===== config.mk =====
export PLATFORM = ihp-sg13g2
export DESIGN_NAME = mtx_sum_reducer
export DESIGN_NICKNAME = d
export VERILOG_FILES = /design/src/rtl/mtx_sum_reducer.sv
export SDC_FILE = /design/constraint.sdc
export NUM_CORES = 1
export LEC_CHECK = 0
export BUFFER_PORTS_ARGS = -buffer_cell sg13g2_buf_2
export CAP_MARGIN = 20
export CORE_MARGIN = 22
export CORE_UTILIZATION = 45
export DETAILED_ROUTE_END_ITERATION = 7
export HOLD_SLACK_MARGIN = 0.08
export PLACE_DENSITY = 0.68
export SYNTH_ARGS = -nofsm -noshare
export SYNTH_HDL_FRONTEND = slang
export SYNTH_SLANG_ARGS = --single-unit

===== constraint.sdc =====
create_clock -name clk -period 15.2 [get_ports clk]
set_clock_uncertainty 0.05 [all_clocks]
set_input_delay 1.52 -clock clk [delete_from_list [all_inputs] [get_ports clk]]
set_output_delay 1.52 -clock clk [all_outputs]
set_load 0.05 [all_outputs]

===== src/rtl/mtx_sum_reducer.sv =====
// Adder-tree reducer plus group accumulator for the 16-element product matrix.
// Optional MTX_SUM_SAT_EN clamps the group sum on overflow instead of wrapping.

module mtx_sum_add #(
   parameter int IW = 16
) (
   input  logic          clk,
   input  logic          rst,
   input  logic [IW-1:0] a,
   input  logic [IW-1:0] b,
   output logic [IW:0]   s
);
   always_ff @(posedge clk or posedge rst)
      if (rst) s <= '0;
      else     s <= {1'b0, a} + {1'b0, b};
endmodule

module mtx_sum_reducer #(
   parameter int W     = 8,
   parameter int ACC_W = 2*W+8,
   parameter int CNT_W = 8
) (
   input  logic                clk,
   input  logic                rst,
   input  logic                i_valid,
   input  logic                i_last,
   input  logic                i_clr,
   input  logic [16*2*W-1:0]   i_mtx_m,
   output logic                o_valid,
   output logic [ACC_W-1:0]    o_sum,
   output logic [CNT_W-1:0]    o_cnt,
   output logic                o_ovf
);
   localparam int PW     = 2*W;
   localparam int STAGES = 4;

   logic [15:0][PW-1:0] prod;
   logic [7:0][PW:0]    s1;
   logic [3:0][PW+1:0]  s2;
   logic [1:0][PW+2:0]  s3;
   logic [PW+3:0]       s4;
   logic [STAGES:1]     vld_pipe, lst_pipe;

   assign prod = i_mtx_m;

   for (genvar i = 0; i < 8; i++) begin : g_s1
      mtx_sum_add #(.IW(PW)) u_add (.clk(clk), .rst(rst), .a(prod[2*i]), .b(prod[2*i+1]), .s(s1[i]));
   end
   for (genvar i = 0; i < 4; i++) begin : g_s2
      mtx_sum_add #(.IW(PW+1)) u_add (.clk(clk), .rst(rst), .a(s1[2*i]), .b(s1[2*i+1]), .s(s2[i]));
   end
   for (genvar i = 0; i < 2; i++) begin : g_s3
      mtx_sum_add #(.IW(PW+2)) u_add (.clk(clk), .rst(rst), .a(s2[2*i]), .b(s2[2*i+1]), .s(s3[i]));
   end
   mtx_sum_add #(.IW(PW+3)) u_s4 (.clk(clk), .rst(rst), .a(s3[0]), .b(s3[1]), .s(s4));

   // A clear kills beats already in the tree, but the beat arriving on the same edge survives.
   always_ff @(posedge clk or posedge rst)
      if (rst) begin
         vld_pipe <= '0;
         lst_pipe <= '0;
      end else begin
         vld_pipe <= {vld_pipe[STAGES-1:1] & ~{(STAGES-1){i_clr}}, i_valid};
         lst_pipe <= {lst_pipe[STAGES-1:1], i_valid & i_last};
      end

   logic [ACC_W-1:0] acc;
   logic [CNT_W-1:0] cnt_g;
   logic             ovf_g;
   logic [ACC_W:0]   sum_x;
   logic             carry;
   logic [ACC_W-1:0] nxt;
   logic [CNT_W-1:0] cnt_nxt;

   assign sum_x   = {1'b0, acc} + (ACC_W+1)'(s4);
   assign carry   = sum_x[ACC_W];
   assign cnt_nxt = (&cnt_g) ? cnt_g : cnt_g + CNT_W'(1);
`ifdef MTX_SUM_SAT_EN
   assign nxt = carry ? {ACC_W{1'b1}} : sum_x[ACC_W-1:0];
`else
   assign nxt = sum_x[ACC_W-1:0];
`endif

   always_ff @(posedge clk or posedge rst)
      if (rst) begin
         acc     <= '0;
         cnt_g   <= '0;
         ovf_g   <= 1'b0;
         o_valid <= 1'b0;
         o_sum   <= '0;
         o_cnt   <= '0;
         o_ovf   <= 1'b0;
      end else begin
         o_valid <= 1'b0;
         if (i_clr) begin
            acc   <= '0;
            cnt_g <= '0;
            ovf_g <= 1'b0;
         end else if (vld_pipe[STAGES]) begin
            if (lst_pipe[STAGES]) begin
               o_sum   <= nxt;
               o_cnt   <= cnt_nxt;
               o_ovf   <= ovf_g | carry;
               o_valid <= 1'b1;
               acc     <= '0;
               cnt_g   <= '0;
               ovf_g   <= 1'b0;
            end else begin
               acc   <= nxt;
               cnt_g <= cnt_nxt;
               ovf_g <= ovf_g | carry;
            end
         end
      end
endmodule

# Yosys cells after proc, flatten, opt, wreduce, memory -nomap -nowiden
# Index checks and enable logic that the tools add are counted.
# classes
n_addsub	17
muxes	13
bitwise	5
n_reduce_logical	3
# op_table
operator	count
$add 16x16->17	8
$add 17x17->18	4
$mux 24	3
$add 18x18->19	2
$mux 8	4
$add 24x20->25	1
$add 19x19->20	1
$add 8x1->8 const B	1
$reduce_and 8->1	1
$mux 1	6
$and 3x3->3	1
$not 3->3	1
$reduce_and 3->1	1
$reduce_bool 2->1	1
$and 1x1->1	1
$not 1->1	1
$or 1x1->1	1
# word_totals
reg_bits	341
input_bits	261
out_inout_bits	34
word_cells	62

# Depth between registers and ports, before layout
# Gate-level depths: netlist (run 1).
# logic_depth
ltp_word	5
depth_mapped	19
ltp_nobuf	13

# Hierarchy
# From an unflattened synthesis (run 1), not the netlist that was laid out.
# unflattened
cells_unflattened	2729
hier_area_um2	41537.9
# modules_own_cells
module	n_inst	cells_each	area_each_um2	seq_area_each_um2
mtx_sum_add (g_s1[0].u_add ...)	8	130	2035.6	832.8
mtx_sum_add (g_s2[0].u_add ...)	4	168	2445.7	881.8
mtx_sum_reducer	1	522	8035.6	3674.2
mtx_sum_add (g_s3[0].u_add ...)	2	159	2414.7	930.8
mtx_sum_add (u_s4)	1	177	2605.4	979.8

# Least setup slack after synthesis (run 1)
# OpenSTA, ideal clock, no wires.
# synth_timing
kind	input port to flip-flop
start	in i_mtx_m[112]
end	reg g_s1[3].u_add.s[15]
setup_ps	127
arrival_time_ps	3317
required_time_ps	15023
slack_ps	11705
stages	16
path_buffers	3
path_cell_list	nand2_1 a21oi_1 a221oi_1 buf_2 o21ai_1 a221oi_1 buf_2 a221oi_1 or4_1 buf_2 a221oi_1 nor3_2 o21ai_1 a21oi_1 nor3_1 xnor2_1
# synth_between
elab_chain_len	1
# synth_rtl
item	line_no	rtl
start: declaration	28	input logic [16*2*W-1:0] i_mtx_m,
$add 16x16->17	15	else s <= {1'b0, a} + {1'b0, b};
end signal: assignment	15	
end: declaration	11	output logic [IW:0] s
# Every way passes these cells.
# A chain may end at the register's enable or synchronous reset.

# Final worst setup path (run 1)
# layout_timing
start	in i_mtx_m[225]
end	reg g_s1[7].u_add.s[16]
# layout_between
elab_chain_len	1
# layout_rtl
item	line_no
$add 16x16->17	15
end signal: assignment	15
end: declaration	11
# Every way passes these cells.

==> results of run 1 <==
-- area by class of cell --
class / count / area [sq um] / area share [%]
clock buffers: 58 / 2609 / 5.969
inverters: 86 / 468.1 / 1.071
multi-input cells: 1939 / 20680 / 47.31
flip-flops and latches: 341 / 16710 / 38.22
repair buffers: 374 / 3248 / 7.430
-- flip-flops by register name, indices dropped and copies added, names as in the netlist --
register,cells
g_s1.u_add.s,136
g_s2.u_add.s,72
g_s3.u_add.s,38
acc,24
o_sum,24
u_s4.s,20
cnt_g,8
o_cnt,8
lst_pipe,4
vld_pipe,4
o_ovf,1
o_valid,1
ovf_g,1
-- worst max path at each step --
stage / from / to / slack, ps / cells after the start
4_1_cts: i_mtx_m[241] / g_s1[7].u_add.s[16] / 11280 / 14
2_1_floorplan: rst / acc[0] / 7680 / 1
6_report: i_mtx_m[225] / g_s1[7].u_add.s[16] / 11270 / 14
3_3_place_gp: i_mtx_m[241] / g_s1[7].u_add.s[16] / 11120 / 14
5_1_grt: i_mtx_m[241] / g_s1[7].u_add.s[16] / 10950 / 14
3_5_place_dp: i_mtx_m[241] / g_s1[7].u_add.s[16] / 10980 / 14
-- metal layers --
layer | vias up | global-route usage (%) | wire length, microns
Metal5 | - | 0 | 12
Metal4 | 2 | 0.1806 | 2245
Metal3 | 361 | 11.50 | 29370
Metal2 | 7650 | 19.38 | 38050
Metal1 | 9234 | - | -
-- synth_stat cells, drive strengths merged --
cell      n  area (sq um)
nand2b   39         359.3
nand3b    6         76.20
buf     311          2488
and4      4         58.06
nand4    19         206.8
nor2    222          1618
or4       3         43.55
nor3     71         665.9
and2     87         789.3
dfrbpq  341         16710
a21oi   131          1199
o21ai   242          2195
xnor2   385          5588
a21o     78         992.5
inv      86         468.1
nand3    43         390.1
or3      21         266.7
a22oi    58         629.2
nor4     21         239.5
and3      5         63.50
or2      62         566.1
mux2      6         108.9
nand2   220          1600
nor2b    21         190.5
xor2    148          2148
a221oi   47         682.2
-- power by group through the flow --
stage | Clock, W | Combinational [W] | Sequential [W]
3_3_place_gp | 0 | 0.000957 | 0.00179
3_5_place_dp | 0 | 0.000986 | 0.00180
2_1_floorplan | 0 | 0.000908 | 0.00174
4_1_cts | 0.000826 | 0.000991 | 0.00179
6_report | 0.000815 | 0.000983 | 0.00179
5_1_grt | 0.000859 | 0.00110 | 0.00182
-- cell usage in the layout (no fill, tap or decap), types with 19 or more instances in the layout --
master,synthesis,routed
sg13g2_buf_1,275,80
sg13g2_or2_1,60,60
sg13g2_nor2_1,220,220
sg13g2_a21oi_1,129,129
sg13g2_buf_16,0,57
sg13g2_or3_1,21,21
sg13g2_nand2b_1,38,38
sg13g2_a221oi_1,47,47
sg13g2_a22oi_1,58,58
sg13g2_and2_1,87,87
sg13g2_xor2_1,148,148
sg13g2_nand4_1,19,19
sg13g2_dfrbpq_1,341,341
sg13g2_nor4_1,20,20
sg13g2_nor3_1,68,68
sg13g2_nand2_1,219,219
sg13g2_buf_2,19,294
sg13g2_nor2b_1,21,21
sg13g2_xnor2_1,385,385
sg13g2_nand3_1,43,43
sg13g2_a21o_1,77,77
sg13g2_inv_1,86,86
sg13g2_o21ai_1,242,242
-- kinds of logic after synthesis --
group | count (synthesis) | share of synthesized area, %
xor+xnor | 533 | 19.18
simple gates | 844 | 17.69
flops | 341 | 41.41
compound gates | 556 | 14.13
buf+inv | 397 | 7.327
mux | 6 | 0.2699
-- stage by stage --
stage	util, %	instance area [sq um]	worst slack, ps	hold WS, ps
after floorplan	-	40340	7678	133.6
after global placement	46.03	41100	11120	142.3
after detailed placement	46.03	41100	10980	135.4
after CTS	48.95	43710	11280	148.8
after global routing	48.95	43710	10950	152.7
final	48.95	43710	11270	146.4
==> results by stage, run 1 <==
Cells and area:
- The count of cells in the finished layout, fillers not included, comes to roughly 2800.
- In the final design database the tool counted 3055 nets.
- From synthesis to final layout, the design area changed by 8.352%.
- The post-route netlist has around an eighth of its cells at a drive strength greater than 1.
- Counting the fill cells in the layout gives 5112.
- The repair_antennas step left the layout with diodes totalling 0.

Power:
- The internal power of the cells totals roughly 0.0026 W.
- The relative contribution of the clock network to total power is around 23%.
- Dividing total power by cell area gives a power density of 82.11 mW/mm^2.
- The proportion of total power due to net switching is 26.54%.
- Sequential cells account for 49.9% of the total power.
- Combinational cells account for between 20% and 30% of the total power.
- The static leakage power is 3123 nW.
- The net load switching power is ~0.00095 W.
- The worst vdd rail ir drop is between 0.0015 and 0.002 V.
- The design draws 0.003589 W.

Timing:
- The total of endpoints with negative setup slack in the final report is 0.
- The hold violation count in the final report came to 0.
- The relative slew slack is 72.23%.
- The clock period minus final worst setup slack is 3926 ps.
- Setup repair after global routing left no endpoint under its margin.
- The maximum operating frequency is 254.7 MHz.
- The share of the cycle needed by the critical path after routing is 25.83%.
- The number of max-slew violations in the final report came to 0.
- The number of max-fanout violations in the final report is 0.
- The total negative slack is 0 ps.
- The pin slew with the least headroom to its limit is 696.3 ps.

Critical path:
- The reg-to-reg startpoint is g_s2[1].u_add.s[0].
- Traced cell by cell, the critical path runs through buf_2 -> a22oi_1 -> nor3_1 -> a21o_1 -> a22oi_1 -> nor4_1 -> nor4_1 -> nor4_1 -> nor4_1 -> nor4_1 -> a21oi_1 -> a21o_1 -> o21ai_1 -> and2_1.
- The endpoint of the most critical register-to-register path is g_s3[0].u_add.s[17].
- The startpoint-to-endpoint class of the critical path is primary input to register.
- Counting cells, the worst reg-to-reg path comes to 12.
- The worst reg-to-reg setup slack is 12460 ps.
- Data on the critical path is required at its endpoint by 15310 ps.
- The biggest cell delay along the critical path is 590 ps.
- The element type at the critical path end is a register.
- The kind of cell adding the most delay to the critical path is simple AND/OR/NAND/NOR gates.
- The critical-path cell with the highest stage delay is sg13g2_nor4_1.
- The buffers plus inverters on the worst setup path is 1.
- The signal arrival time at the worst endpoint is a little over 4000 ps.
- The worst setup path is launched from a primary input.
- The cell that appears most often on the critical path is sg13g2_nor4_1.
- The critical-path maximum fanout is 7.

CTS:
- The hold-fix buffer count after cts is 0.
- For the worst-skew pair, the clock arrives at the later sink with an insertion delay of 280 ps.
- The number of buffers on the longest clock path is 3.
- The number of buffers inserted during clock tree synthesis is 52.
- The clock sink count is approximately 340.
- The clock-pin slew reported for the worst setup and hold paths after clock tree synthesis is 20 ps.
- The number of gates resized after CTS was 0.
- TritonCTS built the clock tree.
- The number of buffers added for setup after CTS is 0.
- In this run the clock root is driven by a sg13g2_buf_16.
- In this run the number of H-tree levels came out at 3.

Floorplan:
- The number of placement rows is 79.
- The flow inserted 0 tap cells.
- The die is around 340 microns tall.
- The placeable core area is between 0.08 and 0.09 sq mm.
- The die covers 0.1179 sq mm.
- The starting density of the core is 45.18%.
- For this design the top-level I/O count stands at 295.
- The width of the die is 343.4 microns.

Min path:
- For hold timing, the worst endpoint is lst_pipe[2].
- The startpoint identified for the worst hold timing path is lst_pipe[1].
- The worst hold path was traced through 0 stages.
- The path class of the tightest hold or removal check is register to register.

Route:
- Dividing the detail-routed wire length by the instance count gives 24.90 microns.
- Wires add up to 69680 microns.
- Dividing the detail-routed via count by the number of cells gives 6.164.
- The iteration-0 DRC count of the detailed router is 912.
- Summing over every cut layer, the via total after detailed routing is around 17000.
- For this run, design rule violations remaining after detail routing come to 0.
- The number of nets still failing antenna checks after routing is 0.
- The first detailed-routing pass ran for 4 iterations.

Placement:
- The routability congestion estimate is 0.5657.
- Buffers placed on the I/O ports in this run total 294.
- The half-perimeter wire length after placement is around 57000 microns.
- The number of placed instances with taps included is 2740.

Run status:
- The flow ran to the end, and the final reports show no timing, DRC or antenna violations.

GRT:
- The initial antenna violation count is 0.
- Entering global routing, the biggest net connects 9 pins.
- The first global-routing pass estimated approximately 110000 microns of wire.
- The global-route usage over all layers is 7.558%.
- The via count of the first global-routing pass is between 15000 and 20000.
- The remaining global-route overflow is 0.

Job:
- The reported max-cap violation count is 0.

Synthesis:
- For this run, the number of Yosys warnings is 1.
- The number of nets in the synthesized netlist is about 2900.
- After synthesis the cells add up to 0.04034 sq mm.
- The number of distinct standard cells referenced by the synthesized netlist is 37.
- The synthesis-stage register bit count is 341.
- The average cell area after synthesis is 15.07 sq um.
- Sequential elements use 41.41% of the synthesized area.
- After technology mapping, the gate count stands at between 2000 and 3000.
No activity file was read; power rests on OpenSTA's default activity.
==> run 2: changes to the inputs <==
- ABC_AREA: not set -> 1
- PLACE_DENSITY: 0.68 -> 0.69
- clock period: 15.2 -> 3.9 ns (I/O delays scaled with it)
==> run 2 against run 1 <==
Global-route usage hardly changed. Critical path depth is 10 higher. Combinational power grew to 3.2 times the previous value. Non-clock buffer count is 11 lower. Cell area is 8.4% lower. Critical path type is now register to register.
==> results by stage, run 2 <==
Run status:
- Run status: complete, no violations (unchanged).

Timing:
- In the finished design, the share of the clock period the worst path needs comes to 57.38%.
- The number of max-slew violations in the final report is 0 (unchanged).
- The routed design could run at a clock period as short as 2238 ps.
- The total negative slack is 0 ps (unchanged).
- The hold violation count in the final report is 0 (unchanged).
- The total of endpoints with negative setup slack in the final report is 0 (unchanged).
- The pin slew with the least headroom to its limit is 545.3 ps (was 696.3 ps).
- The final worst-path setup slack is 1662 ps (was 11270 ps).
- Unrepaired setup endpoints after global routing: false (unchanged).
- The relative slew slack was 78.25% (was 72.23%).
- The final hold slack is 143.4 ps (was 146.4 ps).
- Derived from the worst setup path, the maximum achievable clock frequency is between 400 and 500 MHz.
- The number of max-fanout violations in the final report is 0 (unchanged).

Floorplan:
- The number of I/O pins is 295 (unchanged).
- The area of the die is 0.1034 sq mm (was 0.1179 sq mm).
- The starting density of the core came to 45.27% (was 45.18%).
- The width of the die is 321.5 microns (was 343.4 microns).
- The die height was 321.5 microns (was 343.4 microns).
- The well tap count is 0 (unchanged).
- The number of placement rows is 73 (was 79).
- The placeable core area came to 0.07656 sq mm (was 0.08930 sq mm).

CTS:
- The clock sink count is 341 (unchanged).
- The clock latency of the later-clocked register in the worst-skew pair is 280 ps (about the same).
- The number of buffers inserted during clock tree synthesis came to 52 (unchanged).
- The post-cts sizing count came to 0 (unchanged).
- The master cell of the clock root buffer is sg13g2_buf_16 (unchanged).
- The clock-pin slew reported for the worst setup and hold paths after clock tree synthesis is 20 ps (about the same).
- The number of buffers on the longest clock path is 3 (unchanged).
- The number of buffers added for setup after CTS is 0 (unchanged).
- The maximum level of the CTS H-tree is 3 (unchanged).
- The hold-fix buffer count after cts was 0 (unchanged).
- The clock tree from TritonCTS is done (unchanged).

Route:
- The overall routed net length was 60410 microns (was 69680 microns).
- The iteration-0 DRC count of the detailed router is 578 (was 912).
- The number of nets still failing antenna checks after routing is 0 (unchanged).
- The ratio of routed vias to standard cells is 5.529 (was 6.164).
- The wire length per cell came to 22.35 microns (was 24.90 microns).
- The via total after detailed routing was 14950 (was 17250).
- The detailed-route DRC error count is 0 (unchanged).
- The iteration count of the initial detailed-routing pass is 5 (was 4).

Cells and area:
- The number of antenna repair diodes was 0 (unchanged).
- The layout filler cell count is 4281 (was 5112).
- The proportion of layout cells with a drive suffix above 1 came to 16.50% (was 13.05%).
- The number of flip-flops in the largest register was 136 (unchanged).
- Registers with the most flip-flops: g_s1.u_add.s: 136 flops, g_s2.u_add.s: 72 flops, g_s3.u_add.s: 38 flops (unchanged).
- The relative area change from synthesis to final layout is 15.47% (was 8.352%).
- The multi-input combinational cell area is 0.01659 sq mm (was 0.02068 sq mm).
- Most frequent cells in the layout: 609 x sg13g2_nand2_1, 341 x sg13g2_dfrbpq_1, 294 x sg13g2_buf_2, 175 x sg13g2_nor2_1, 171 x sg13g2_inv_1 (was 385 x sg13g2_xnor2_1, 341 x sg13g2_dfrbpq_1, 294 x sg13g2_buf_2, 242 x sg13g2_o21ai_1, 220 x sg13g2_nor2_1).
- The register bank with the most flops is g_s1.u_add.s (unchanged).
- The register area came to 0.01671 sq mm (unchanged).
- The most common cell after layout, fill and taps aside is sg13g2_nand2_1 (was sg13g2_xnor2_1).
- The number of nets in the finished design is 2960 (was 3055).

Synthesis:
- The number of distinct standard cells referenced by the synthesized netlist is 30 (was 37).
- The total nets after synthesis was 2600 (was 2938).
- The dominant cell by count in the synthesized netlist was sg13g2_nand2_1 (was sg13g2_xnor2_1).
- The sequential area share after synthesis was 48.20% (was 41.41%).
- The post-synthesis cell type with the largest combined area is sg13g2_dfrbpq_1 (unchanged).
- The area fraction of the dominant cell type after synthesis is 48.20% (was 41.41%).
- The synthesis-stage register bit count was 341 (unchanged).
- Leading cell types by count after synthesis: 609 x sg13g2_nand2_1, 341 x sg13g2_dfrbpq_1, 175 x sg13g2_nor2_1 (was 385 x sg13g2_xnor2_1, 341 x sg13g2_dfrbpq_1, 275 x sg13g2_buf_1).
- The total number of yosys warnings is 1 (unchanged).
- The average cell area after synthesis is 14.82 sq um (was 15.07 sq um).
- The primary flip-flop cell chosen by synthesis mapping is sg13g2_dfrbpq_1 (unchanged).
- The area of the mapped netlist is 0.03466 sq mm (was 0.04034 sq mm).
- The number of cells produced by synthesis is 2339 (was 2677).
- Synth area leaders: sg13g2_dfrbpq_1 48%, sg13g2_nand2_1 13%, sg13g2_xor2_1 6.7% (was sg13g2_dfrbpq_1 41%, sg13g2_xnor2_1 14%, sg13g2_o21ai_1 5.4%).

Placement:
- The routability congestion estimate came to 0.5671 (was 0.5657).
- The number of I/O port buffers is 294 (unchanged).
- The setup slack at placement came to 1493 ps (was 10980 ps).
- The half-perimeter wire length after placement came to 50610 microns (was 57290 microns).

Power:
- The static leakage power is 2545 nW (was 3123 nW).
- The power density over the cells is 318.8 mW/mm^2 (was 82.11 mW/mm^2).
- The worst vdd rail ir drop is 0.005083 V (was 0.001570 V).

GRT:
- The via count of the first global-routing pass came to 15020 (was 17150).
- The remaining global-route overflow is 0 (unchanged).
- The global-route usage over all layers came to 7.587% (was 7.558%).
- The initial antenna violation count is 0 (unchanged).
- The largest net degree at the start of global routing is 9 (unchanged).
- The wire length of the first global-routing pass is 94130 microns (was 109000 microns).

Critical path:
- The reg-to-reg startpoint is u_s4.s[0] (was g_s2[1].u_add.s[0]).
- The type of origin of the critical path is a register (was primary input).
- The startpoint-to-endpoint class of the critical path is register to register (was primary input to register).
- The signal arrival time at the worst endpoint is 2350 ps (was 4030 ps).
- The data required time of the worst path is 4010 ps (was 15310 ps).
- The element type at the critical path end is a register (unchanged).
- The critical-path maximum fanout is 3 (was 7).
- The timing startpoint of the critical path is u_s4.s[0] (was i_mtx_m[225]).

Job:
- The reported max-cap violation count is 0 (unchanged).

Min path:
- The startpoint of the tightest hold check path is lst_pipe[2] (was lst_pipe[1]).
- The class of the tightest hold or removal check is register to register (unchanged).
==> run 2: cell count changes after synthesis, sizes merged, moves of 25 or more <==
| cell | change |
|---|---|
| nand2 | +466 |
| buf | -254 |
| xnor2 | -253 |
| o21ai | -159 |
| nand3 | +100 |
| inv | +87 |
| nor2b | +81 |
| and2 | -77 |
| a21o | -76 |
| nor3 | -67 |
| a22oi | -50 |
| a221oi | -46 |
| nor2 | -45 |
| a21oi | -25 |
==> run 2: per-layer routing <==
metal	track usage, %	vias up	wire length, microns
Metal5	0	-	7
Metal4	0.1611	2	1623
Metal3	11.57	251	24850
Metal2	19.44	6393	33940
Metal1	-	8300	-
==> run 2: path summary, 6_finish.rpt <==
| kind | endpoint | slack [ps] | cells past startpoint |
|---|---|---|---|
| worst max-delay path | acc[19] | 1660 | 24 |
| worst min-delay path | lst_pipe[3] | 140 | 0 |
| worst max register to register | acc[19] | 1660 | 24 |
| worst min register to register | lst_pipe[3] | 140 | 0 |
| max in group asynchronous | g_s1[7].u_add.s[15] | 2410 | 6 |
| min in group asynchronous | acc[0] | 340 | 2 |
==> run 2: critical path, cell delays in order, from the launching register on <==
cell             delay [ps]
sg13g2_dfrbpq_1         200
sg13g2_nand2_1          110
sg13g2_o21ai_1          190
sg13g2_nand2_2           80
sg13g2_nand2_2           50
sg13g2_nand2_2           50
sg13g2_nand2_1           80
sg13g2_nand2_2           60
sg13g2_nand2_2           60
sg13g2_nand2_2           50
sg13g2_nand2_1           50
sg13g2_nand3_1          100
sg13g2_nand2_2           80
sg13g2_nand2_2           60
sg13g2_nand2_2           50
sg13g2_nand2_2           60
sg13g2_nand2_2           40
sg13g2_nand3_1          150
sg13g2_nand2_2           50
sg13g2_nand4_1          180
sg13g2_nand2_2           70
sg13g2_nand2_1           70
sg13g2_nand2_2           40
sg13g2_nand3_1          100
sg13g2_nand2_2           40
==> run 2: logic make-up after synthesis <==
group,synth area share (%)
buf+inv,3.926
simple gates,29.72
xor+xnor,12.19
flops,48.20
compound gates,5.344
mux,0.6282
==> run 2: stage by stage <==
step                      utilization [%]  power [W]  cell area [sq um]  cells
after floorplan                         -   0.008991              34660   2339
after global placement              48.87   0.009552              37410   2645
after detailed placement            48.87   0.009657              37410   2645
after CTS                           52.28    0.01286              40020   2703
after global routing                52.28    0.01344              40020   2703
final                               52.28    0.01276              40020   2703
==> run 2: cell type report <==
type                       count  share of cell area, %
clock buffer                  58                  6.519
sequential                   341                  41.74
timing repair buffer         363                  7.915
inverter                     173                  2.362
multi-input combinational   1768                  41.46
==> run 2: where the power goes <==
part | switching, W | internal, W | total [W]
logic | 0.00173 | 0.00142 | 0.00315
clock network | 0.00102 | 0.00214 | 0.00317
registers | 0.000322 | 0.00612 | 0.00644
total | 0.00308 | 0.00968 | 0.0128
==> run 3: changes to the inputs <==
- PLACE_DENSITY: 0.69 -> 0.72
- clock period: 3.9 -> 1.9 ns (I/O delays scaled with it)
==> run 3 against run 2 <==
The run now ends with setup timing unresolved. Sequential power rose by 110%. Critical path depth fell by 1. First-iteration DRC count rose by 31%. Sequential share of layout area fell by 4.1 points. Hold slack got worse by 26 ps. Critical endpoint is now g_s2[3].u_add.s[2]. Largest power group unchanged.
==> results by stage, run 3 (synthesized netlist as in run 2, its figures left out) <==
Run status:
- The checks that failed: setup timing.
- Run status: finished with violations (was complete, no violations).

Critical path:
- The biggest cell delay along the critical path is 190 ps (was 200 ps).
- The endpoint of the most critical register-to-register path is g_s2[3].u_add.s[2] (was acc[19]).
- The reg-to-reg startpoint is g_s1[6].u_add.s[0] (was u_s4.s[0]).
- The endpoint of the most critical setup path is g_s2[3].u_add.s[2] (was acc[19]).
- The data required time of the worst path is 1990 ps (was 4010 ps).
- The timing startpoint of the critical path is g_s1[6].u_add.s[0] (was u_s4.s[0]).
- Cell-by-cell trace of the critical path: nand2_2 -> o21ai_1 -> buf_1 -> buf_1 -> buf_1 -> buf_1 -> buf_2 -> buf_1 -> buf_1 -> buf_1 -> buf_1 -> buf_1 -> buf_1 -> buf_1 -> buf_1 -> buf_1 -> buf_1 -> buf_1 -> buf_2 -> buf_1 -> buf_1 -> buf_2 -> xor2_1 (was nand2_1 -> o21ai_1 -> nand2_2 -> nand2_2 -> nand2_2 -> nand2_1 -> nand2_2 -> nand2_2 -> nand2_2 -> nand2_1 -> nand3_1 -> nand2_2 -> nand2_2 -> nand2_2 -> nand2_2 -> nand2_2 -> nand3_1 -> nand2_2 -> nand4_1 -> nand2_2 -> nand2_1 -> nand2_2 -> nand3_1 -> nand2_2).
- The kind of cell adding the most delay to the critical path is buffers and inverters (was simple AND/OR/NAND/NOR gates).
- The element type at the critical path end was a register (unchanged).
- The signal arrival time at the worst endpoint is 2130 ps (was 2350 ps).
- The critical-path cell with the highest stage delay was sg13g2_dfrbpq_2 (was sg13g2_dfrbpq_1).
- The most frequent cell on the critical path is sg13g2_buf_1 (was sg13g2_nand2_2).
- The critical path depth in cells is 23 (was 24).
- The startpoint-to-endpoint class of the critical path was register to register (unchanged).
- The number of cells on the worst reg-to-reg path is 23 (was 24).
- The buffers plus inverters on the worst setup path was 20 (was 0).
- The critical-path maximum fanout is 2 (was 3).
- The worst reg-to-reg setup slack is -140 ps (was 1660 ps).
- The type of origin of the critical path was a register (unchanged).

Route:
- The wire length per cell came to 22.06 microns (was 22.35 microns).
- The overall routed net length is 69850 microns (was 60410 microns).
- The number of nets still failing antenna checks after routing is 0 (unchanged).
- The iteration count of the initial detailed-routing pass is 5 (unchanged).
- The detailed-route DRC error count came to 0 (unchanged).
- The ratio of routed vias to standard cells came to 5.431 (was 5.529).
- The via total after detailed routing came to 17190 (was 14950).
- The iteration-0 DRC count of the detailed router is 760 (was 578).

Placement:
- The setup slack at placement is -220.5 ps (was 1493 ps).
- The half-perimeter wire length after placement is 52930 microns (was 50610 microns).
- The routability congestion estimate is 0.5714 (was 0.5671).
- The number of I/O port buffers is 294 (unchanged).
- The number of placed instances with taps included is 2820 (was 2645).

CTS:
- The clock tree from TritonCTS was done (unchanged).
- The master cell of the clock root buffer is sg13g2_buf_16 (unchanged).
- The clock latency of the later-clocked register in the worst-skew pair was 270 ps (was 280 ps).
- The maximum level of the CTS H-tree is 3 (unchanged).
- The number of buffers on the longest clock path is 3 (unchanged).
- The number of buffers inserted during clock tree synthesis is 52 (unchanged).
- The clock-pin slew reported for the worst setup and hold paths after clock tree synthesis was 30 ps (was 20 ps).
- The clock sink count is 341 (unchanged).

Cells and area:
- The layout filler cell count is 3997 (was 4281).
- The register bank with the most flops was g_s1.u_add.s (unchanged).
- The number of nets in the finished design is 3423 (was 2960).
- The register area is 0.01674 sq mm (was 0.01671 sq mm).
- The relative area change from synthesis to final layout is 28.17% (was 15.47%).
- Most frequent cells in the layout: 549 x sg13g2_nand2_1, 455 x sg13g2_buf_1, 320 x sg13g2_dfrbpq_1, 309 x sg13g2_buf_2, 171 x sg13g2_nor2_1 (was 609 x sg13g2_nand2_1, 341 x sg13g2_dfrbpq_1, 294 x sg13g2_buf_2, 175 x sg13g2_nor2_1, 171 x sg13g2_inv_1).
- The multi-input combinational cell area came to 0.01694 sq mm (was 0.01659 sq mm).
- Registers with the most flip-flops: g_s1.u_add.s: 136 flops, g_s2.u_add.s: 72 flops, g_s3.u_add.s: 38 flops (unchanged).
- The number of standard cells in the layout, taps in and fillers out is 3166 (was 2703).
- The most common cell after layout, fill and taps aside was sg13g2_nand2_1 (unchanged).
- The number of flip-flops in the largest register is 136 (unchanged).
- The proportion of layout cells with a drive suffix above 1 is 18.19% (was 16.50%).
- The number of antenna repair diodes was 0 (unchanged).

Floorplan:
- The well tap count is 0 (unchanged).
- The number of I/O pins is 295 (unchanged).
- The die height is 321.5 microns (unchanged).
- The width of the die is 321.5 microns (unchanged).
- The area of the die was 0.1034 sq mm (unchanged).
- The number of placement rows came to 73 (unchanged).
- The starting density of the core is 45.27% (unchanged).
- The placeable core area came to 0.07656 sq mm (unchanged).

Power:
- The power density over the cells is 627.3 mW/mm^2 (was 318.8 mW/mm^2).
- The worst vdd rail ir drop is 0.02494 V (was 0.005083 V).
- The sum of internal, switching and leakage power came to 0.02787 W (was 0.01276 W).
- The static leakage power is 2347 nW (was 2545 nW).

Timing:
- The number of max-slew violations in the final report is 0 (unchanged).
- The share of the cycle needed by the critical path after routing came to 107.3% (was 57.38%).
- The total of endpoints with negative setup slack in the final report came to 37 (was 0).
- The relative slew slack is 88.41% (was 78.25%).
- The maximum operating frequency is 490.4 MHz (was 446.8 MHz).
- The pin slew with the least headroom to its limit is 290.7 ps (was 545.3 ps).
- The number of max-fanout violations in the final report is 0 (unchanged).
- The hold violation count in the final report is 0 (unchanged).
- Unrepaired setup endpoints after global routing: true (was false).
- The clock period minus final worst setup slack was 2039 ps (was 2238 ps).
- The final worst-path setup slack is -139.0 ps (was 1662 ps).
- The final hold slack is 117.4 ps (was 143.4 ps).

GRT:
- The largest net degree at the start of global routing is 9 (unchanged).
- The initial antenna violation count is 0 (unchanged).
- The global-route usage over all layers is 8.740% (was 7.587%).
- The remaining global-route overflow is 0 (unchanged).
- The wire length of the first global-routing pass is 109500 microns (was 94130 microns).
- The via count of the first global-routing pass is 17160 (was 15020).

Min path:
- The class of the tightest hold or removal check is primary input to register (was register to register).

Job:
- The reported max-cap violation count was 0 (unchanged).
## run 3: cell type report
| type | count | area share (%) |
|---|---|---|
| clock buffers | 58 | 5.873 |
| flip-flops and latches | 341 | 37.69 |
| repair buffers | 826 | 16.15 |
| inverters | 173 | 2.161 |
| multi-input cells | 1768 | 38.13 |
## run 3: timing repair
item	4_1_cts	5_1_grt
setup buffers	256	72
hold buffers	56	0
cloned	0	0
pin swaps	18	60
endpoints found under the setup margin	37	112
hold endpoints to repair	33	0
resized for setup	31	101
## run 3: power by group
group	internal [W]	switching, W	total, W
sequential	0.0126	0.000695	0.0133
clock	0.00439	0.00211	0.00650
combinational	0.00383	0.00425	0.00809
## run 3: worst min-delay path: cells and delay by family
family / cells / cell delay, ps
AOI/OAI and AO/OA: 1 / 90
buffers and inverters: 1 / 60
and+or+nand+nor: 1 / 40
## run 3: worst min path at each step
| stage | from | cells after the start | slack (ps) | end |
|---|---|---|---|---|
| 3_5_place_dp | lst_pipe[3] | 0 | 130 | lst_pipe[4] |
| 6_report | i_mtx_m[31] | 3 | 120 | g_s1[0].u_add.s[16] |
| 5_1_grt | i_mtx_m[50] | 3 | 90 | g_s1[1].u_add.s[2] |
| 4_1_cts | i_mtx_m[50] | 3 | 80 | g_s1[1].u_add.s[2] |
| 2_1_floorplan | lst_pipe[1] | 0 | 130 | lst_pipe[2] |
| 3_3_place_gp | lst_pipe[3] | 0 | 140 | lst_pipe[4] |
## run 3: per-stage QoR
step	cell area, sq um	setup TNS (ps)	util [%]
global route	44420	-12310	58.03
floorplan	34670	0	-
global placement	38710	-1149	50.57
finish	44420	-2514	58.03
detailed placement	38710	-4631	50.57
CTS	44200	-338.5	57.73
## run 3: routing by layer
layer	GRT usage, %	share of wire (%)	wire [microns]	up-vias
Metal1	-	-	-	9252
Metal2	23.02	57	39520	7520
Metal4	0.6445	4.1	2882	6
Metal3	12.48	39	27410	415
Metal5	0	0.063	44	-
